The PDK used here is IHP SG13G2 with a modified .lib file: the timing, capacitance and power values were changed, while the .lef, .gds and wire RC files are unchanged. All results below are for the modified .lib, and differ from what the original PDK gives.

<file path="src/rtl/uart_tx_arbiter.sv">
// uart_tx_arbiter: shares one UART transmitter between NREQ byte producers.
// Requesters win in round-robin order. The winner keeps the transmitter for a
// whole packet, which ends at a byte marked last. Between packet bytes the
// owner may stall; an optional timeout drops the lock.
//
// Handshake: req_valid[i] means requester i holds a stable byte on its slice
// of req_data and req_last. The byte is consumed on a rising edge where both
// req_valid[i] and req_ready[i] are high. req_ready is one-hot, is only ever
// asserted in IDLE or HOLD, and is driven combinationally from state and
// req_valid.
module uart_tx_arbiter #(
    parameter int          NREQ         = 4,
    parameter logic [15:0] HOLD_TIMEOUT = 16'd0
) (
    input  logic                      clk,
    input  logic                      rst_n,
    input  logic [NREQ-1:0]           req_valid,
    input  logic [8*NREQ-1:0]         req_data,
    input  logic [NREQ-1:0]           req_last,
    output logic [NREQ-1:0]           req_ready,
    output logic [7:0]                tx_data,
    output logic                      tx_start_n,
    input  logic                      tx_idle,
    output logic [$clog2(NREQ)-1:0]   grant_id,
    output logic                      busy,
    output logic                      hold_tmo,
    output logic [2:0]                dbg_state
);

    localparam int IW = $clog2(NREQ);

    typedef enum logic [2:0] {
        S_IDLE      = 3'd0,
        S_START     = 3'd1,
        S_WAIT_ACK  = 3'd2,
        S_WAIT_DONE = 3'd3,
        S_HOLD      = 3'd4
    } state_t;

    state_t          state;
    state_t          state_d;
    logic [IW-1:0]   rr_ptr;
    logic            last_q;
    logic [15:0]     hold_cnt;

    logic            found;
    logic [IW-1:0]   win;
    logic [IW-1:0]   win_next;
    logic            capture;
    logic [IW-1:0]   cap_id;
    logic            pkt_done;
    logic            cnt_clr;
    logic            cnt_inc;

    assign dbg_state = state;

    // Round-robin search: first valid requester at or after rr_ptr.
    always_comb begin
        found = 1'b0;
        win   = '0;
        for (int i = 0; i < NREQ; i++) begin
            int idx;
            idx = int'(rr_ptr) + i;
            if (idx >= NREQ) idx = idx - NREQ;
            if (!found && req_valid[idx]) begin
                found = 1'b1;
                win   = idx[IW-1:0];
            end
        end
    end

    assign win_next = (win == IW'(NREQ - 1)) ? '0 : win + IW'(1);

    // Next-state and outputs. The hold counter is cleared when HOLD is
    // entered and counts owner-stall cycles. Ready is masked during reset
    // so no byte is acknowledged while the block is held in reset.
    always_comb begin
        state_d    = state;
        req_ready  = '0;
        tx_start_n = 1'b1;
        hold_tmo   = 1'b0;
        capture    = 1'b0;
        cap_id     = win;
        pkt_done   = 1'b0;
        cnt_clr    = 1'b0;
        cnt_inc    = 1'b0;
        case (state)
            S_IDLE: begin
                if (rst_n && found) begin
                    req_ready[win] = 1'b1;
                    capture        = 1'b1;
                    cap_id         = win;
                    state_d        = S_START;
                end
            end
            S_START: begin
                if (tx_idle) begin
                    tx_start_n = 1'b0;
                    state_d    = S_WAIT_ACK;
                end
            end
            S_WAIT_ACK: begin
                if (!tx_idle) state_d = S_WAIT_DONE;
            end
            S_WAIT_DONE: begin
                if (tx_idle) begin
                    if (last_q) begin
                        pkt_done = 1'b1;
                        state_d  = S_IDLE;
                    end else begin
                        cnt_clr = 1'b1;
                        state_d = S_HOLD;
                    end
                end
            end
            S_HOLD: begin
                if (rst_n && req_valid[grant_id]) begin
                    req_ready[grant_id] = 1'b1;
                    capture             = 1'b1;
                    cap_id              = grant_id;
                    state_d             = S_START;
                end else if ((HOLD_TIMEOUT != 16'd0) &&
                             (hold_cnt == HOLD_TIMEOUT - 16'd1)) begin
                    hold_tmo = 1'b1;
                    pkt_done = 1'b1;
                    state_d  = S_IDLE;
                end else begin
                    cnt_inc = 1'b1;
                end
            end
            default: state_d = S_IDLE;
        endcase
    end

    // State register.
    always_ff @(posedge clk or negedge rst_n) begin
        if (!rst_n) state <= S_IDLE;
        else        state <= state_d;
    end

    // Byte capture, ownership and round-robin pointer (advanced only on a
    // fresh grant from IDLE, never on a continuation byte from HOLD).
    always_ff @(posedge clk or negedge rst_n) begin
        if (!rst_n) begin
            tx_data  <= 8'h00;
            last_q   <= 1'b0;
            grant_id <= '0;
            rr_ptr   <= '0;
        end else if (capture) begin
            tx_data  <= req_data[int'(cap_id)*8 +: 8];
            last_q   <= req_last[cap_id];
            grant_id <= cap_id;
            if (state == S_IDLE) rr_ptr <= win_next;
        end
    end

    // Busy spans from first-byte capture until the packet is released.
    always_ff @(posedge clk or negedge rst_n) begin
        if (!rst_n)        busy <= 1'b0;
        else if (capture)  busy <= 1'b1;
        else if (pkt_done) busy <= 1'b0;
    end

    // Saturating hold counter.
    always_ff @(posedge clk or negedge rst_n) begin
        if (!rst_n)                         hold_cnt <= 16'd0;
        else if (cnt_clr)                   hold_cnt <= 16'd0;
        else if (cnt_inc && hold_cnt != '1) hold_cnt <= hold_cnt + 16'd1;
    end

endmodule

</file>
<file path="config.mk">
export PLATFORM = ihp-sg13g2
export DESIGN_NAME = uart_tx_arbiter
export DESIGN_NICKNAME = d
export VERILOG_FILES = /design/src/rtl/uart_tx_arbiter.sv
export SDC_FILE = /design/constraint.sdc
export NUM_CORES = 1
export LEC_CHECK = 0
export BUFFER_PORTS_ARGS = -buffer_cell sg13g2_buf_1
export CAP_MARGIN = 20
export CORE_MARGIN = 20
export CORE_UTILIZATION = 50
export CTS_BUF_LIST = sg13g2_buf_4 sg13g2_buf_8
export CTS_CLUSTER_DIAMETER = 100
export DETAILED_ROUTE_END_ITERATION = 12
export LIB_FILES = /design/modified/sg13g2_stdcell_typ_1p20V_25C.lib
export PLACE_DENSITY = 0.8
export SKIP_LAST_GASP = 1
export SLEW_MARGIN = 20
export SYNTH_ARGS = -nofsm -noshare
export SYNTH_HDL_FRONTEND = slang
export SYNTH_SLANG_ARGS = --single-unit
export TNS_END_PERCENT = 1
</file>
<file path="constraint.sdc">
create_clock -name clk -period 1.6 [get_ports clk]
set_input_delay 0.24 -clock clk [delete_from_list [all_inputs] [get_ports clk]]
set_output_delay 0.24 -clock clk [all_outputs]
set_load 0.1 [all_outputs]
</file>
<file path="ihp-sg13g2_excerpts/config.mk">
# From ihp-sg13g2/config.mk (excerpt)
# A value set with ?= is a default, which the design's own settings replace.
export DONT_USE_CELLS += \
sg13g2_lgcp_1 \
sg13g2_sighold \
sg13g2_slgcp_1 \
sg13g2_dfrbp_2
export IO_PLACER_V ?= Metal2
export IO_PLACER_H ?= Metal3
export MIN_ROUTING_LAYER    ?= Metal2
export MAX_ROUTING_LAYER    ?= Metal5
</file>
<file path="ihp-sg13g2_excerpts/tech.lef">
# From ihp-sg13g2/lef/sg13g2_tech.lef (excerpt)
LAYER Metal1
  TYPE ROUTING ;
  DIRECTION HORIZONTAL ;
  PITCH 0.42 ;
  WIDTH 0.16 ;
END Metal1
LAYER Metal2
  TYPE ROUTING ;
  DIRECTION VERTICAL ;
  PITCH 0.48 ;
  WIDTH 0.20 ;
END Metal2
LAYER Metal3
  TYPE ROUTING ;
  DIRECTION HORIZONTAL ;
  PITCH 0.42 ;
  WIDTH 0.20 ;
END Metal3
LAYER Metal4
  TYPE ROUTING ;
  DIRECTION VERTICAL ;
  PITCH 0.48 ;
  WIDTH 0.20 ;
END Metal4
LAYER Metal5
  TYPE ROUTING ;
  DIRECTION HORIZONTAL ;
  PITCH 0.42 ;
  WIDTH 0.20 ;
END Metal5
# From ihp-sg13g2/lef/sg13g2_stdcell.lef (excerpt)
SITE CoreSite
  CLASS CORE ;
  SIZE 0.48 BY 3.78 ;
END CoreSite
</file>
<file path="ihp-sg13g2_excerpts/setRC.tcl">
# From ihp-sg13g2/setRC.tcl (excerpt)
# kohm/um and pF/um, for estimates until the routed wires are extracted.
set_layer_rc -layer Metal2 -resistance 2.53519E-03 -capacitance 1.69121E-04
set_layer_rc -layer Metal3 -resistance 1.54329E-03 -capacitance 1.82832E-04
set_layer_rc -layer Metal4 -resistance 6.31424E-04 -capacitance 1.66454E-04
set_layer_rc -layer Metal5 -resistance 6.84051E-04 -capacitance 8.57431E-05
set_wire_rc -signal -resistance 2.07259E-03 -capacitance 1.73072E-04
set_wire_rc -clock -resistance 2.48603E-03 -capacitance 1.44812E-04
</file>
<file path="ihp-sg13g2_excerpts/modified/cells.lib">
/* modified .lib: these are not the original PDK's values */
/* An excerpt, not the whole library; the values are the modified ones that the flow read. Cells:
   for some kinds of gate, the type with the most total area after synthesis (run 1). It also covers
   part of the worst setup path after synthesis (run 1). Some of that path's arcs have their delay
   table, with only the index points near the path's slews and loads. Of an arc's conditions, only
   those that set its delay on the path are kept. Further tables are examples, with their first few
   index points only. Everything else is left out. */
/* /design/modified/sg13g2_stdcell_typ_1p20V_25C.lib (modified) */
library (sg13g2_stdcell_typ_1p20V_25C) {
  delay_model : table_lookup;
  capacitive_load_unit (1,pf);
  leakage_power_unit : "1pW";
  time_unit : "1ns";
  voltage_unit : "1V";
  nom_voltage : 1.2;
  power_lut_template (POWER_7x7ds1) {
    variable_1 : input_transition_time;
    variable_2 : total_output_net_capacitance;
  }
  lu_table_template (TIMING_DELAY_7x7ds1) {
    variable_1 : input_net_transition;
    variable_2 : total_output_net_capacitance;
  }
  power_lut_template (passive_POWER_7x1ds1) {
    variable_1 : input_transition_time;
  }
  cell (sg13g2_a22oi_1) {
    area : 10.8486;
    cell_leakage_power : 216.629;
    pin (Y) {
      direction : "output";
      function : "!((A1*A2)+(B1*B2))";
      timing () {
        related_pin : "A1";
        timing_sense : negative_unate;
        timing_type : combinational;
        cell_rise (TIMING_DELAY_7x7ds1) {
          index_1 ("0.0186, 0.0966, 0.174");
          index_2 ("0.001, 0.0234, 0.039");
          values ( \
            "0.0356897, 0.122463, 0.181989", \
            "0.0541385, 0.144445, 0.204217", \
            "0.0651093, 0.162742, 0.223049" \
          );
        }
      }
      internal_power () {
        related_pin : "B2";
        rise_power (POWER_7x7ds1) {
          index_1 ("0.0186, 0.0966");
          index_2 ("0.001, 0.0234");
          values ( \
            "0.00321135, 0.00351459", \
            "0.00288272, 0.00323397" \
          );
        }
      }
    }
    pin (A1) {
      direction : "input";
      capacitance : 0.00217253;
    }
    pin (A2) {
      direction : "input";
      capacitance : 0.00216698;
    }
    pin (B1) {
      direction : "input";
      capacitance : 0.00212651;
    }
    pin (B2) {
      direction : "input";
      capacitance : 0.00211077;
    }
  }
  cell (sg13g2_and2_1) {
    area : 9.072;
    cell_leakage_power : 326.136;
    pin (X) {
      direction : "output";
      function : "(A*B)";
      timing () {
        related_pin : "B";
        timing_sense : positive_unate;
        timing_type : combinational;
        cell_rise (TIMING_DELAY_7x7ds1) {
          index_1 ("0.0186, 0.0966");
          index_2 ("0.001, 0.0234");
          values ( \
            "0.0659039, 0.129928", \
            "0.0946573, 0.159415" \
          );
        }
      }
      internal_power () {
        related_pin : "B";
        rise_power (POWER_7x7ds1) {
          index_1 ("0.0186, 0.0966");
          index_2 ("0.001, 0.0234, 0.039");
          values ( \
            "0.0110453, 0.0116142, 0.0116175", \
            "0.0106969, 0.0112061, 0.0113423" \
          );
        }
      }
    }
    pin (A) {
      direction : "input";
      capacitance : 0.00172894;
    }
    pin (B) {
      direction : "input";
      capacitance : 0.00172456;
    }
  }
  cell (sg13g2_buf_1) {
    area : 7.2576;
    cell_leakage_power : 200.777;
    pin (X) {
      direction : "output";
      function : "A";
    }
    pin (A) {
      direction : "input";
      capacitance : 0.00176544;
    }
  }
  cell (sg13g2_buf_8) {
    area : 23.5872;
    pin (X) {
      direction : "output";
      function : "A";
      timing () {
        related_pin : "A";
        timing_sense : positive_unate;
        timing_type : combinational;
        cell_rise (TIMING_DELAY_7x7ds1) {
          index_1 ("0.174, 0.3294");
          index_2 ("0.001, 0.1872");
          values ( \
            "0.0981691, 0.161232", \
            "0.127691, 0.194458" \
          );
        }
      }
    }
    pin (A) {
      direction : "input";
      capacitance : 0.00668131;
    }
  }
  cell (sg13g2_dfrbpq_1) {
    area : 48.9888;
    cell_leakage_power : 1010.82;
    pin (Q) {
      direction : "output";
      function : "IQ";
      timing () {
        related_pin : "CLK";
        timing_sense : non_unate;
        timing_type : rising_edge;
        cell_rise (TIMING_DELAY_7x7ds1) {
          index_1 ("0.0186, 0.0966");
          index_2 ("0.0648, 0.108, 0.18");
          values ( \
            "0.228985, 0.310273, 0.445713", \
            "0.254759, 0.336102, 0.471628" \
          );
        }
      }
    }
    pin (CLK) {
      direction : "input";
      capacitance : 0.00218805;
      internal_power () {
        rise_power (passive_POWER_7x1ds1) {
          index_1 ("0.0186, 0.0966");
          values ( \
            "0.0114887, 0.0110869" \
          );
        }
      }
    }
    pin (D) {
      direction : "input";
      capacitance : 0.0011215;
    }
    pin (RESET_B) {
      direction : "input";
      capacitance : 0.00401846;
    }
    ff (IQ,IQN) {
      clear : "RESET_B'";
      clocked_on : "CLK";
      next_state : "D";
    }
  }
  cell (sg13g2_inv_1) {
    area : 5.4432;
    cell_leakage_power : 86.3144;
    pin (Y) {
      direction : "output";
      function : "!(A)";
      timing () {
        related_pin : "A";
        timing_sense : negative_unate;
        timing_type : combinational;
        cell_rise (TIMING_DELAY_7x7ds1) {
          index_1 ("0.0186, 0.0966, 0.174");
          index_2 ("0.001, 0.0234, 0.039");
          values ( \
            "0.0183026, 0.0755582, 0.114042", \
            "0.0354517, 0.113367, 0.153384", \
            "0.0440188, 0.143317, 0.188001" \
          );
        }
      }
    }
    pin (A) {
      direction : "input";
      capacitance : 0.00226529;
    }
  }
  cell (sg13g2_mux2_1) {
    area : 18.144;
    cell_leakage_power : 645.408;
    pin (X) {
      direction : "output";
      function : "(!S*A0)+(S*A1)";
      timing () {
        related_pin : "S";
        timing_sense : positive_unate;
        timing_type : combinational;
        when : "(!A0 * A1)";
        cell_rise (TIMING_DELAY_7x7ds1) {
          index_1 ("0.0186, 0.0966");
          index_2 ("0.001, 0.0234, 0.039");
          values ( \
            "0.0824903, 0.153155, 0.197715", \
            "0.115682, 0.18695, 0.231621" \
          );
        }
      }
    }
    pin (A0) {
      direction : "input";
      capacitance : 0.00266933;
    }
    pin (A1) {
      direction : "input";
      capacitance : 0.00276923;
    }
    pin (S) {
      direction : "input";
      capacitance : 0.0048483;
    }
  }
  cell (sg13g2_nand2b_1) {
    area : 9.072;
    cell_leakage_power : 177.493;
    pin (Y) {
      direction : "output";
      function : "!(!A_N*B)";
    }
    pin (A_N) {
      direction : "input";
      capacitance : 0.00208523;
    }
    pin (B) {
      direction : "input";
      capacitance : 0.00281359;
    }
  }
  cell (sg13g2_nand4_1) {
    area : 10.8864;
    pin (Y) {
      direction : "output";
      function : "!(A*B*C*D)";
      timing () {
        related_pin : "C";
        timing_sense : negative_unate;
        timing_type : combinational;
        cell_fall (TIMING_DELAY_7x7ds1) {
          index_1 ("0.0186, 0.0966");
          index_2 ("0.001, 0.0234");
          values ( \
            "0.0570166, 0.185122", \
            "0.0754848, 0.206713" \
          );
        }
      }
    }
    pin (A) {
      direction : "input";
      capacitance : 0.00267006;
    }
    pin (B) {
      direction : "input";
      capacitance : 0.00279962;
    }
    pin (C) {
      direction : "input";
      capacitance : 0.00281704;
    }
    pin (D) {
      direction : "input";
      capacitance : 0.00278939;
    }
  }
  cell (sg13g2_nor2_1) {
    area : 7.2576;
    cell_leakage_power : 137.653;
    pin (Y) {
      direction : "output";
      function : "!(A+B)";
      timing () {
        related_pin : "A";
        timing_sense : negative_unate;
        timing_type : combinational;
        cell_rise (TIMING_DELAY_7x7ds1) {
          index_1 ("0.0186, 0.0966");
          index_2 ("0.001, 0.0234, 0.039");
          values ( \
            "0.0285246, 0.117584, 0.178633", \
            "0.0446152, 0.138747, 0.200002" \
          );
        }
      }
    }
    pin (A) {
      direction : "input";
      capacitance : 0.00258458;
    }
    pin (B) {
      direction : "input";
      capacitance : 0.0024812;
    }
  }
  cell (sg13g2_o21ai_1) {
    area : 9.072;
    cell_leakage_power : 250.747;
    pin (Y) {
      direction : "output";
      function : "!((A1+A2)*B1)";
      timing () {
        related_pin : "A2";
        timing_sense : negative_unate;
        timing_type : combinational;
        cell_rise (TIMING_DELAY_7x7ds1) {
          index_1 ("0.0186, 0.0966, 0.174");
          index_2 ("0.0648, 0.108, 0.18");
          values ( \
            "0.380842, 0.605913, 0.981114", \
            "0.408277, 0.633866, 1.00903", \
            "0.435089, 0.660673, 1.03611" \
          );
        }
      }
    }
    pin (A1) {
      direction : "input";
      capacitance : 0.00256238;
    }
    pin (A2) {
      direction : "input";
      capacitance : 0.00253886;
    }
    pin (B1) {
      direction : "input";
      capacitance : 0.00243932;
    }
  }
  cell (sg13g2_or2_1) {
    area : 9.072;
    cell_leakage_power : 151.661;
    pin (X) {
      direction : "output";
      function : "(A+B)";
      timing () {
        related_pin : "A";
        timing_sense : positive_unate;
        timing_type : combinational;
        cell_rise (TIMING_DELAY_7x7ds1) {
          index_1 ("0.0186, 0.0966, 0.174");
          index_2 ("0.001, 0.0234");
          values ( \
            "0.0467844, 0.101543", \
            "0.0776302, 0.132823", \
            "0.0975225, 0.153437" \
          );
        }
      }
    }
    pin (A) {
      direction : "input";
      capacitance : 0.0021725;
    }
    pin (B) {
      direction : "input";
      capacitance : 0.00202147;
    }
  }
  cell (sg13g2_tielo) {
    area : 7.2576;
    cell_leakage_power : 100.656;
    pin (L_LO) {
      direction : "output";
      function : "0";
    }
  }
  cell (sg13g2_xor2_1) {
    area : 14.5152;
    cell_leakage_power : 240.262;
    pin (X) {
      direction : "output";
      function : "(A^B)";
      timing () {
        related_pin : "A";
        timing_sense : non_unate;
        timing_type : combinational;
        cell_rise (TIMING_DELAY_7x7ds1) {
          index_1 ("0.0186, 0.0966");
          index_2 ("0.001, 0.0234");
          values ( \
            "0.0369975, 0.12012", \
            "0.0550239, 0.140973" \
          );
        }
      }
    }
    pin (A) {
      direction : "input";
      capacitance : 0.00476857;
    }
    pin (B) {
      direction : "input";
      capacitance : 0.00426256;
    }
  }
}
</file>
# results with the modified .lib
Word level (Yosys, flattened, before mapping)
Index checks and enable logic that the tools add are counted.
{ "word_totals": {"reg_bits": 17, "latchBits": 0, "ramBits": 0, "rom_bits": 0, "output_inout_bits": 20, "elab_cells": 107, "n_memories": 0} }
{ "classes": {"addsub": 8, "multipliers": 0, "div": 0, "magnitude_cmp": 13, "eq_ne": 10, "shifts": 1, "muxes": 55, "n_bitwise": 0, "reduce_logical": 14} }
{ "ops": {"columns": ["cell", "n"], "rows": [
  ["$lt 32x4->1 const B", 4],
  ["$mux 32", 4],
  ["$shiftx 32x6->8", 1],
  ["$mux 1", 25],
  ["$mux 3", 6],
  ["$pmux 3 s5", 1],
  ["$mux 2", 7],
  ["$bmux 1 s2", 6],
  ["$sub 3x3->4 const B", 3],
  ["$ne 2x2->1 const B", 5],
  ["$ge 3x3->1 const B", 3],
  ["$lt 2x3->1 const B", 3],
  ["$mux 4", 2],
  ["$pmux 4 s2", 1],
  ["$logic_and 1x1->1", 7],
  ["$add 2x2->3 const B", 2],
  ["$eq 3x2->1 const B", 2],
  ["$reduce_and 5->1", 1],
  ["$demux 1 s2", 2],
  ["$ge 2x1->1 const B", 2],
  ["$sub 2x3->4 const B", 1],
  ["$add 2x1->3 const B", 1],
  ["$eq 3x1->1 const B", 1],
  ["$eq 3x3->1 const B", 1],
  ["8 further kinds", 10]
]} }

Longest topological paths before layout
Gate-level depths: netlist (run 1).
{ "depth": {"ltp_word": 21, "mapped_depth": 10, "mapped_depth_nobuf": 6} }

Worst setup path after synthesis (run 1)
Ideal clock, no wire load.
{ "synth_timing": {"kind": "register -> output", "startpoint": "register grant_id[1]", "endpoint": "output req_ready[1]", "arrival_ns": 1.299, "setup_slack_ns": 0.061, "stages_incl_launch_ff": 6, "path_buffers": 1, "cell_sequence": "dfrbpq_1 -> buf_8 -> mux2_1 -> and2_1 -> nand4_1 -> o21ai_1"} }
{ "synth_via": {"elab_chain_len": 6, "elab_cells_between_ends": 10, "classes_between": "order compare: 2; mux: 6; reduce/logical: 2"} }
{ "synth_rtl": {"columns": ["element", "line_no", "source"], "rows": [
  ["from (decl)", "24", "output logic [$clog2(NREQ)-1:0] grant_id,"],
  ["from (signal assigned)", "152", "grant_id <= cap_id;"],
  ["$lt 2x3->1 (implied by the code) / $ge 2x1->1 (equally long branches)", "118", "req_ready[grant_id] = 1'b1;"],
  ["$logic_and 1x1->1 (implied by the code)", "118", null],
  ["$mux 1 (implied by the code)", "118", null],
  ["$demux 1 s2", "118", null],
  ["$mux 4 (*)", "117", "if (rst_n && req_valid[grant_id]) begin"],
  ["$pmux 4 s2 (*)", "87", "case (state)"],
  ["to (decl)", "20", "output logic [NREQ-1:0] req_ready,"]
]} }
Mark *: on every way between the ends. The rest lies on a longest branch, timed or not. The select of a mux whose other input is x is not followed.

Worst setup path after layout (run 1)
{ "layout_timing": {"startpoint": "input req_valid[0]", "endpoint": "output req_ready[1]"} }
{ "layout_via": {"elab_chain_len": 19, "elab_cells_between_ends": 38, "classes_between": "order compare: 2; mux: 27; reduce/logical: 9"} }
{ "layout_rtl": {"columns": ["element", "line_no", "source"], "rows": [
  ["from (decl)", "17", "input logic [NREQ-1:0] req_valid,"],
  ["$bmux 1 s2", "65", "if (!found && req_valid[idx]) begin"],
  ["$mux 1 (implied by the code) (2 in a row)", "65", null],
  ["$mux 1", "65", null],
  ["$logic_not 1->1", "65", null],
  ["$logic_and 1x1->1", "65", null],
  ["$mux 1", "65", null],
  ["$logic_not 1->1", "65", null],
  ["$logic_and 1x1->1", "65", null],
  ["[... 2 more ...]", null, null],
  ["$logic_and 1x1->1", "65", null],
  ["$mux 2", "65", null],
  ["$lt 2x3->1 (implied by the code) / $ge 2x1->1 (equally long branches)", "90", "req_ready[win] = 1'b1;"],
  ["$logic_and 1x1->1 (implied by the code)", "90", null],
  ["$mux 1 (implied by the code)", "90", null],
  ["$demux 1 s2", "90", null],
  ["$mux 4", "89", "if (rst_n && found) begin"],
  ["$pmux 4 s2 (*)", "87", null]
]} }
Marked as above.

The excerpt's cells in the synthesized netlist (run 1)
{ "synth_cell_usage": {"columns": ["lib_cell", "n", "total_area_um2"], "rows": [
  ["dfrbpq_1", 17, 832.8],
  ["a22oi_1", 20, 217.0],
  ["and2_1", 20, 181.4],
  ["mux2_1", 6, 108.9],
  ["nor2_1", 14, 101.6],
  ["nand2b_1", 9, 81.6],
  ["buf_1", 8, 58.1],
  ["o21ai_1", 6, 54.4],
  ["inv_1", 7, 38.1],
  ["xor2_1", 2, 29.0],
  ["buf_8", 1, 23.6],
  ["or2_1", 2, 18.1],
  ["nand4_1", 1, 10.9],
  ["tielo", 1, 7.3],
  ["types not in the excerpt (13)", 39, 422.8],
  ["total", 153, 2185.6]
]} }

Cell delays on the worst setup path before layout (run 1)
Ideal clock, no wire load.
{ "synth_launch": {"kind": "register -> output", "launch_clk_at_ns": 0.0000} }
{ "synth_arcs": {"columns": ["lib_cell", "pins", "edges", "input_transition_ns", "output_load_pF", "cell_delay_ns"], "rows": [
  ["dfrbpq_1", "CLK to Q", "rise to rise", 0.0000, 0.1068, 0.3018],
  ["buf_8", "A to X", "rise to rise", 0.2974, 0.0276, 0.1310],
  ["mux2_1", "S to X", "rise to rise", 0.0331, 0.0040, 0.0980],
  ["and2_1", "B to X", "rise to rise", 0.0354, 0.0029, 0.0776],
  ["nand4_1", "C to Y", "rise to fall", 0.0249, 0.0070, 0.0928],
  ["o21ai_1", "A2 to Y", "fall to rise", 0.1128, 0.1000, 0.5977]
]} }
{ "synth_path_end": {"arrival_ns": 1.2990, "required_ns": 1.3600, "setup_slack_ns": 0.0610} }

# results with the modified .lib
==> summary.md, run 1 <==
| Metric | Value |
|---|---|
| Post-route DRC violation count | `0` |
| Slew Limit Fails | `0` |
| CP Launch Type | `primary input` |
| Worst r2r path cells | `7` |
| RSZ-0062 raised after global routing | `false` |
| RR Startpoint | `grant_id[1]` |
| Cell internal pwr | `1.49 mW` |
| Max-slew headroom | `0.856` |
| Number of port buffers | `slightly above 60` |
| Post-CTS setup buffer count | `0` |
| Initial Util | `0.550` |
| Power Dens Cells | `956 nW/µm²` |
| Tcrit/Tclk final | `0.785` |
| Post-CTS sizing | `0` |
| Lkg Pwr | `162 nW` |
| Most frequent CP cell | `nand2b_1` |
| Syn Inst Count | `153` |
| Worst slew pin tran | `0.361 ns` |
| Tap Cells | `0` |
| Final ANT Viol Nets | `0` |
| Sequential area share after synthesis | `0.381` |
| Comb power frac | `0.513` |
| Clock Pin Slew Worst Setup and Hold Paths | `approximately 0.030 ns` |
| Die width | `106 µm` |
| Worst Setup SP | `req_valid[0]` |
| Layout area overhead | `24.4%` |
| Clock latency on the worst-skew pair | `0.15 ns` |
| HP Class | `reg2reg` |
| Sw frac | `0.425` |
| P_sw | `1.11 mW` |
| Cells along the critical path | `buf_1, nor4_1, nand2b_1, or4_1, nor2_1, nand2b_1, o21ai_1, buf_2` |
| Sequential Area | `roughly 830 µm²` |
| Area leader, netlist | `dfrbpq_1` |
| Final setup violation count | `0` |
| Seq pwr share | `0.374` |
| Pins over their fanout limit | `0` |
| Power, Total | `2.60 mW` |
| Share of layout cells above drive strength 1 | `0.0444` |
| Synthesized Nets | `196` |
| DP Wirelength | `4.96 mm` |
| Pre-Repair DR Iteration Count | `4` |
| Routability cong. | `0.581` |
| IO Pins | `63` |
| Worst ir drop on vdd | `8270 µV` |
| Setup Skew | `slightly below 0.004 ns` |
| Fin util | `0.684` |
| Max stage delay on crit path | `0.19 ns` |
| Critical path capture point type | `output port` |
| Final Cell Area | `2720 µm²` |
| Final-layout fill cell count | `212` |
| Rows | `16` |
| CP Data Required Time | `1.36 ns` |
| Final Non-Filler Cells | `225` |
| # diodes | `0` |
| Synth warnings | `1` |
| Iter 0 DRT Violations | `roughly 110` |
| Cts-stage hold buffer count | `0` |
| Max-cap violations | `0` |
| Worst Path Max Fanout | `6` |
| Cells after DPL | `approximately 220` |
| Maximum buffer depth of the clock tree | `2` |
| Tot GR Track Use | `0.0766` |
| Detailed-route via count | `1371` |
| Placed inst area | `2630 µm²` |
| Fin nets | `267` |
| Critical Path AT | `approximately 1 ns` |
| CTS tree | `built` |
| Slowest stage cell, crit path | `or4_1` |
| Grt total ovfl | `0` |
| Worst setup path class | `in2out` |
| Synthesized area per cell | `14.3 µm²` |
| Top cell type's share of synthesized area | `0.381` |
| Reg-to-reg endpoint | `tx_data[7]` |
| Hold depth | `2` |
| Min-Delay Startpoint | `tx_data[4]` |
| Synth Cell Area | `~2200 µm²` |
| DR WL/cell | `26.1 µm` |
| FMAX | `~800 MHz` |
| Seq cells post-synth | `17` |
| Total Wirelength | `5.87 mm` |
| Die Y | `106 µm` |
| CTS sink cnt | `17` |
| Depth of the CTS H-tree | `2` |
| CTS Buf Count | `5` |
| Ranking of synthesized cells by area | `dfrbpq_1 38%, a22oi_1 9.9%, and2_1 8.3%` |
| Outcome | `complete, no violations` |
| Root buf cell | `buf_4` |
| FF-to-FF setup slack | `around 0.5 ns` |
| Die footprint | `11300 µm²` |
| Vias in the first global route | `~1400` |
| Largest net degree at the start of global routing | `9` |
| Setup TNS | `0 ns` |
| Final hold violations | `0` |
| First-pass GRT wire length | `9.11 mm` |
| Min Tclk post-route | `1.26 ns` |
| Multi-input gate area | `roughly 1200 µm²` |
| Vias per cell | `6.09` |
| Core Area | `3980 µm²` |
| Clock power share | `0.112` |
| Initial antenna violation count | `0` |
| Unique masters post-synth | `27` |
| Hold EP | `tx_data[4]` |
[power groups by stage]
stage          sequential (mW)  combinational [mW]  clock (mW)
2_1_floorplan             1.49               0.569           0
3_3_place_gp             0.972                1.31           0
3_5_place_dp             0.976                1.33           0
4_1_cts                  0.971                1.34       0.297
5_1_grt                  0.993                1.42       0.311
6_report                 0.973                1.33       0.292
[critical path, delay by kind of cell]
family / cells / cell delay (ns)
AO/OA/AOI/OAI: 1 / 0.04
AND/OR/NAND/NOR: 5 / 0.46
buffers and inverters: 2 / 0.28
[routing by layer]
layer	vias to the layer above	global-route usage	wire length [µm]
Metal1	704	-	-
Metal2	608	0.212	3090
Metal3	59	0.104	2380
Metal4	0	0.00619	391
Metal5	-	0	0
[cells in the mapped netlist]
| library cell | instances |
|---|---|
| nor2_1 | 14 |
| nor2_2 | 1 |
| or3_1 | 1 |
| xor2_1 | 2 |
| o21ai_1 | 6 |
| buf_8 | 1 |
| nand2_1 | 6 |
| a22oi_1 | 20 |
| nand2b_1 | 9 |
| nor4_1 | 1 |
| inv_1 | 7 |
| dfrbpq_1 | 17 |
| mux2_1 | 6 |
| a221oi_1 | 10 |
| or2_1 | 2 |
| nand4_1 | 1 |
| buf_1 | 8 |
| tielo | 1 |
| and2_1 | 20 |
| a21o_1 | 2 |
| a21oi_1 | 4 |
| nand3_1 | 3 |
| buf_2 | 2 |
| or4_1 | 1 |
| nor3_1 | 3 |
| nor2b_1 | 4 |
| buf_4 | 1 |
[worst max-delay path by stage]
| stage | endpoint | slack, ns | depth (start not counted) |
|---|---|---|---|
| floorplan | req_ready[1] | 0.06 | 5 |
| global placement | req_ready[1] | 0.38 | 7 |
| detailed placement | req_ready[1] | 0.34 | 7 |
| CTS | req_ready[1] | 0.34 | 7 |
| global route | req_ready[1] | 0.24 | 8 |
| finish | req_ready[1] | 0.34 | 8 |
[stage by stage]
stage	worst slack [ns]	hold WS, ns
3_5_place_dp	0.338	0.187
6_report	0.344	0.195
3_3_place_gp	0.384	0.184
2_1_floorplan	0.0610	0.178
5_1_grt	0.245	0.202
4_1_cts	0.336	0.194
[registers in the layout (all words and copies together) (netlist names)]
name and count:
dbg_state 3, rr_ptr 2, busy 1, tx_data 8
last_q 1, grant_id 2
[placed cells by master (no fill, tap or decap), types with 2 or more instances in the layout]
cell type,count
nor2_1,14
inv_1,10
dfrbpq_1,17
a22oi_1,20
nand3_1,3
a21oi_1,4
a21o_1,2
nor2b_1,4
xor2_1,2
mux2_1,6
buf_4,5
nand2b_1,9
buf_1,72
or2_1,2
o21ai_1,6
a221oi_1,10
nand2_1,6
nor3_1,3
buf_2,4
and2_1,20
[cell families after synthesis]
family / after synthesis / synth area share
other cells: 1 / 0.00332
buf+inv: 19 / 0.0697
compound gates: 42 / 0.219
simple gates: 66 / 0.264
mux: 6 / 0.0498
flops: 17 / 0.381
xor+xnor: 2 / 0.0133
[cell type report]
cell class                      count  area share
Multi-Input combinational cell    116       0.439
Sequential cell                    17       0.306
Timing Repair Buffer               76       0.205
Clock buffer                        5      0.0267
Inverter                            7      0.0140
Clock inverter                      3     0.00600
Tie cell                            1     0.00267
No activity file was read; power rests on OpenSTA's default activity.
==> run 2, diff against run 1 <==
Settings changed: ABC_AREA set to 1, PLACE_DENSITY 0.8 to 0.75.
Clock period 1.6 ns to 1.2 ns, I/O delays scaled along.
# results with the modified .lib
==> summary.md, run 2 <==
| Metric | Value |
|---|---|
| Tcrit/Tclk final | `0.931` |
| Final Non-Filler Cells | `296 (+32%)` |
| Fin util | `0.672 (-0.0118)` |
| Setup Skew | `0.00236 ns (-0.00154 ns)` |
| Synthesized Nets | `258 (+32%)` |
| Cells along the critical path | `buf_4, nor2_1, inv_1, nand2_1, nand2_1, nand2_2, nor3_1, nor2_1, inv_1, nand2_1, o21ai_1, buf_8` |
| HP Class | `reg2reg` |
| Root buf cell | `buf_4` |
| Min Tclk post-route | `~1.1 ns` |
| Sequential Area | `844 µm² (+1.3%)` |
| Worst Path Max Fanout | `6 (unchanged)` |
| Multi-input gate area | `1650 µm² (+38%)` |
| Post-placement setup slack | `0.104 ns (-0.234 ns)` |
| PnR worst setup slack | `0.0834 ns (-0.261 ns)` |
| Worst slew pin tran | `0.361 ns (+0.00000930 ns)` |
| CTS sink cnt | `17 (unchanged)` |
| Fin nets | `338 (+27%)` |
| # diodes | `0 (unchanged)` |
| RR Startpoint | `rr_ptr[0]` |
| Synth Cell Area | `2760 µm² (+26%)` |
| Rows | `18 (+2)` |
| Buf+Inv Stages, Crit Path | `4 (+2)` |
| CP top delay family | `simple AND/OR/NAND/NOR gates` |
| Layout area overhead | `22.4%` |
| CTS Buf Count | `5 (unchanged)` |
| Share of layout cells above drive strength 1 | `0.216 (+0.172)` |
| Routability cong. | `0.585 (+0.62%)` |
| Ranking of synthesized cells by area | `dfrbpq_1 30%, a21oi_1 8.5%, nor2_1 7.4%` |
| Most frequent CP cell | `nand2_1` |
| Core Area | `5030 µm² (+26%)` |
| Vias in the first global route | `1545 (+13%)` |
| Worst Setup SP | `rr_ptr[0]` |
| Power, Total | `5.04 mW (+94%)` |
| Synthesized area per cell | `12.8 µm² (-10%)` |
| Pre-Repair DR Iteration Count | `4 (unchanged)` |
| DR WL/cell | `20.7 µm (-21%)` |
| Most common cell after layout, fill and taps aside | `buf_1` |
| Slew Limit Fails | `0 (unchanged)` |
| Unique masters post-synth | `30 (+11%)` |
| IO Pins | `63 (unchanged)` |
| FMAX | `896 MHz` |
| Lkg Pwr | `200 nW (+23%)` |
| Grt total ovfl | `0 (unchanged)` |
| Max-slew headroom | `0.856 (about the same)` |
| CP Data Required Time | `1.02 ns (-0.34 ns)` |
| RSZ-0062 raised after global routing | `false` |
| Most frequent cells in the layout | `75 x buf_1, 26 x nor2_1, 26 x a21oi_1` |
| First-pass GRT wire length | `9.53 mm (+4.6%)` |
| Initial Util | `0.549 (-0.000664)` |
| Sequential area share after synthesis | `0.302 (-0.0795)` |
| Synth warnings | `1 (unchanged)` |
| Seq cells post-synth | `17 (unchanged)` |
| Cells after DPL | `284 (+31%)` |
| Main synth FF type | `dfrbpq_1` |
| Count leader, synth | `nor2_1` |
| Final ANT Viol Nets | `0 (unchanged)` |
| Clock latency on the worst-skew pair | `0.14 ns (about the same)` |
| Top cell type's share of synthesized area | `0.302 (-0.0795)` |
| Initial antenna violation count | `0 (unchanged)` |
| Final-layout fill cell count | `304 (+43%)` |
| Tot GR Track Use | `0.0660 (-0.0106)` |
| Final setup violation count | `0 (unchanged)` |
| Worst ir drop on vdd | `25000 µV (+200%)` |
| Max stage delay on crit path | `0.13 ns (-0.06 ns)` |
| Tap Cells | `0 (unchanged)` |
| Outcome | `complete, no violations` |
| Cts-stage hold buffer count | `0 (unchanged)` |
| Die Y | `114 µm (+7.7%)` |
| Min-Delay Startpoint | `tx_data[7]` |
| DP Wirelength | `5.15 mm (+3.9%)` |
| Post-route DRC violation count | `0 (unchanged)` |
| Syn Inst Count | `215 (+41%)` |
| Power Dens Cells | `1490 nW/µm² (+56%)` |
| Max-cap violations | `0 (unchanged)` |
| Max reg flops | `8 (unchanged)` |
| Worst setup path class | `reg2out` |
| Area leader, netlist | `dfrbpq_1` |
| Depth of the CTS H-tree | `2 (unchanged)` |
| CTS tree | `built` |
| Maximum buffer depth of the clock tree | `2 (unchanged)` |
| Clock Pin Slew Worst Setup and Hold Paths | `0.03 ns (about the same)` |
| Total Wirelength | `6.12 mm (+4.3%)` |
| Die width | `114 µm (+7.7%)` |
| Critical path capture point type | `output port` |
| Critical Path AT | `0.94 ns (-0.08 ns)` |
| Iter 0 DRT Violations | `97 (-9.3%)` |
| Slowest stage cell, crit path | `dfrbpq_2` |
| Hold slack | `0.197 ns (+0.00147 ns)` |
| CP Launch Type | `register` |
| Vias per cell | `5.43 (-11%)` |
| Final hold violations | `0 (unchanged)` |
| Number of port buffers | `61 (unchanged)` |
| Largest net degree at the start of global routing | `9 (unchanged)` |
| Die footprint | `13100 µm² (+16%)` |
| Most common library cells after synthesis | `28 x nor2_1, 26 x a21oi_1, 22 x nand2_1` |
| Pins over their fanout limit | `0 (unchanged)` |
| Largest Register | `tx_data` |
| Detailed-route via count | `1608 (+17%)` |
[run 2: where the power goes]
group          internal (mW)  switching (mW)
logic                   1.19            2.12
clock network          0.263           0.115
registers               1.21           0.142
[run 2: stage by stage]
step	setup TNS (ns)	instance area [µm²]
after global routing	0	3380
after CTS	-0.0146	3300
after floorplan	-0.175	2800
after detailed placement	0	3190
final	0	3380
after global placement	0	3190
[run 2: path summary, 6_finish.rpt]
check	to	slack, ns	cells after the start
worst max-delay path	req_ready[2]	0.08	12
worst min-delay path	tx_data[7]	0.20	2
worst max register to register	tx_data[2]	0.22	13
worst min register to register	tx_data[7]	0.20	2
max in group asynchronous	busy	0.51	4
min in group asynchronous	dbg_state[0]	0.22	1
[run 2: logic make-up after synthesis]
kind of cell / Yosys count / share of synthesized area
AOI/OAI and AO/OA: 48 / 0.187
xor gates and xnor gates: 2 / 0.0105
other: 1 / 0.00263
and+or+nand+nor: 118 / 0.387
DFF: 17 / 0.302
buffers and inverters: 29 / 0.111
[run 2: what timing repair did]
item,in CTS,in global routing
endpoints found under the setup margin,4,4
resized for setup,4,8
endpoints found under the hold margin,0,0
pin swaps,0,1
setup buffers,0,4
[run 2: per-layer routing]
layer	wire (µm)	vias to the layer above	GRT usage	part of all wire
Metal5	6	-	0	0.00098
Metal3	2610	42	0.0994	0.43
Metal4	190	4	0	0.031
Metal2	3310	686	0.174	0.54
Metal1	-	876	-	-
[run 2: worst min-delay path, stage by stage (launching register included)]
cell and delay, ns:
dfrbpq_1 0.12, nor2_1 0.04, a21oi_2 0.02
[run 2: final cells by class]
type / count / area share
flip-flops and latches: 17 / 0.250
repair buffers: 80 / 0.193
tie cells: 1 / 0.00215
clock buffers: 5 / 0.0215
clock inverters: 3 / 0.00483
multi-input cells: 168 / 0.487
inverters: 22 / 0.0413
==> run 3, diff against run 2 <==
Settings changed: RECOVER_POWER set to 50.
# results with the modified .lib
==> summary.md, run 3 (synthesized netlist as in run 2, its figures left out) <==
| Metric | Value |
|---|---|
| Most frequent cells in the layout | `75 x buf_1, 26 x nor2_1, 26 x a21oi_1` |
| Final ANT Viol Nets | `0 (unchanged)` |
| Post-route DRC violation count | `0 (unchanged)` |
| Root buf cell | `buf_4` |
| FMAX | `896 MHz (about the same)` |
| DP Wirelength | `5.15 mm (unchanged)` |
| Metal2 WL | `3.31 mm (unchanged)` |
| Max stage delay on crit path | `0.13 ns (about the same)` |
| Slew Limit Fails | `0 (unchanged)` |
| Grt Metal2 use | `0.174 (unchanged)` |
| Initial antenna violation count | `0 (unchanged)` |
| Die footprint | `13100 µm² (unchanged)` |
| Power, Total | `5.04 mW (about the same)` |
| Power Dens Cells | `1490 nW/µm² (about the same)` |
| Clock Pin Slew Worst Setup and Hold Paths | `0.03 ns (about the same)` |
| Largest Register | `tx_data` |
| CTS tree | `built` |
| Max reg flops | `8 (unchanged)` |
| CTS sink cnt | `17 (unchanged)` |
| Cts-stage hold buffer count | `0 (unchanged)` |
| Worst Path Max Fanout | `6 (unchanged)` |
| Max-cap violations | `0 (unchanged)` |
| First-pass GRT wire length | `9.53 mm (unchanged)` |
| Cells along the critical path | `buf_4, nor2_1, inv_1, nand2_1, nand2_1, nand2_2, nor3_1, nor2_1, inv_1, nand2_1, o21ai_1, buf_8` |
| # diodes | `0 (unchanged)` |
| Metal3 GRT Util | `0.0994 (unchanged)` |
| Grt total ovfl | `0 (unchanged)` |
| Final Non-Filler Cells | `296 (unchanged)` |
| PnR worst setup slack | `0.0834 ns (+0.00000250 ns)` |
| Most frequent CP cell | `nand2_1` |
| Detailed-route via count | `1608 (unchanged)` |
| Iter 0 DRT Violations | `97 (unchanged)` |
| CTS Buf Count | `5 (unchanged)` |
| Fin nets | `338 (unchanged)` |
| Layout area overhead | `22.3% (about the same)` |
| Most common cell after layout, fill and taps aside | `buf_1` |
| Worst setup path class | `reg2out` |
| Critical Path AT | `0.94 ns (about the same)` |
| CP top delay family | `simple AND/OR/NAND/NOR gates` |
| Setup Skew | `0.00236 ns (unchanged)` |
| Lkg Pwr | `200 nW (about the same)` |
| Number of port buffers | `61 (unchanged)` |
| Core Area | `5030 µm² (unchanged)` |
| Metal4 usage | `0 (unchanged)` |
| Tap Cells | `0 (unchanged)` |
| Final hold violations | `0 (unchanged)` |
| Critical path capture point type | `output port` |
| Vias in the first global route | `1545 (unchanged)` |
| Final Cell Area | `3380 µm² (about the same)` |
| Total Wirelength | `6.12 mm (unchanged)` |
| Pre-Repair DR Iteration Count | `4 (unchanged)` |
| Largest net degree at the start of global routing | `9 (unchanged)` |
| RSZ-0062 raised after global routing | `false` |
| Max-slew headroom | `0.856 (unchanged)` |
| Routability cong. | `0.585 (unchanged)` |
| CP Data Required Time | `1.02 ns (about the same)` |
| HP Class | `reg2reg` |
| Placed inst area | `3190 µm² (unchanged)` |
| CP Launch Type | `register` |
| Post-placement setup slack | `0.104 ns (unchanged)` |
| Maximum buffer depth of the clock tree | `2 (unchanged)` |
| Metal4 wire len | `190 µm (unchanged)` |
| Metal3 wire len | `2.61 mm (unchanged)` |
| Slowest stage cell, crit path | `dfrbpq_2` |
| Final setup violation count | `0 (unchanged)` |
| Die Y | `114 µm (unchanged)` |
| Clock latency on the worst-skew pair | `0.14 ns (about the same)` |
| IO Pins | `63 (unchanged)` |
| Tcrit/Tclk final | `0.931 (about the same)` |
| DR WL/cell | `20.7 µm (unchanged)` |
| Depth of the CTS H-tree | `2 (unchanged)` |
| Gr busiest metal | `Metal2` |
| Initial Util | `0.549 (unchanged)` |
| Worst slew pin tran | `0.361 ns (unchanged)` |
| Pins over their fanout limit | `0 (unchanged)` |
| Rows | `18 (unchanged)` |
| Vias per cell | `5.43 (unchanged)` |
| Min Tclk post-route | `1.12 ns (-0.00000250 ns)` |
| Buf+Inv Stages, Crit Path | `4 (unchanged)` |
| Tot GR Track Use | `0.0660 (unchanged)` |
| Outcome | `complete, no violations` |
| Cells after DPL | `284 (unchanged)` |
| Die width | `114 µm (unchanged)` |
| Worst ir drop on vdd | `25000 µV (about the same)` |
| Share of layout cells above drive strength 1 | `0.213 (-0.00338)` |
[run 3: changes by cell type in the layout (fill, tap and decap cells not counted)]
cell	previous run	this run
dfrbpq_1	11	12
dfrbpq_2	6	5
[run 3: cell type report]
cell class | instances | area [µm²]
fill | 305 | 1650
clock buffer | 5 | 72.6
sequential | 17 | 842
clock inverter | 3 | 16.3
multi-input combinational | 168 | 1650
timing repair buffer | 80 | 653
tie | 1 | 7.26
inverter | 22 | 140
[run 3: worst paths after layout]
path	start	endpoint	slack, ns	cells past startpoint
hold reg to reg	tx_data[7]	tx_data[7]	0.20	2
setup reg to reg	rr_ptr[0]	tx_data[2]	0.22	13
setup / recovery	rr_ptr[0]	req_ready[2]	0.08	12
max in group asynchronous	rst_n	busy	0.51	4
min in group asynchronous	rst_n	dbg_state[0]	0.22	1
hold / removal	tx_data[7]	tx_data[7]	0.20	2
[run 3: layer usage]
metal,share of wire,vias up
Metal1,-,876
Metal3,0.43,42
Metal5,0.00098,-
Metal4,0.031,4
Metal2,0.54,686
[run 3: stage by stage]
stage          TNS, ns  utilization  hold WS [ns]
6_report             0        0.672         0.197
5_1_grt              0        0.672         0.206
4_1_cts        -0.0146        0.657         0.197
3_5_place_dp         0        0.634         0.191
3_3_place_gp         0        0.634         0.191
2_1_floorplan   -0.175            -         0.190
[run 3: timing repair]
action                     4_1_cts  5_1_grt
gates resized for setup          4        8
setup buffers                    0        4
cloned                           0        0
setup endpoints to repair        4        4
pin swaps                        0        1
[run 3: where the power goes]
part | internal, mW | switching, mW
clock network | 0.263 | 0.115
logic | 1.19 | 2.12
registers | 1.21 | 0.142
[run 3: worst min-delay path, stage by stage (launching register included)]
cell and delay [ns]:
dfrbpq_1 0.12, nor2_1 0.04, a21oi_2 0.02
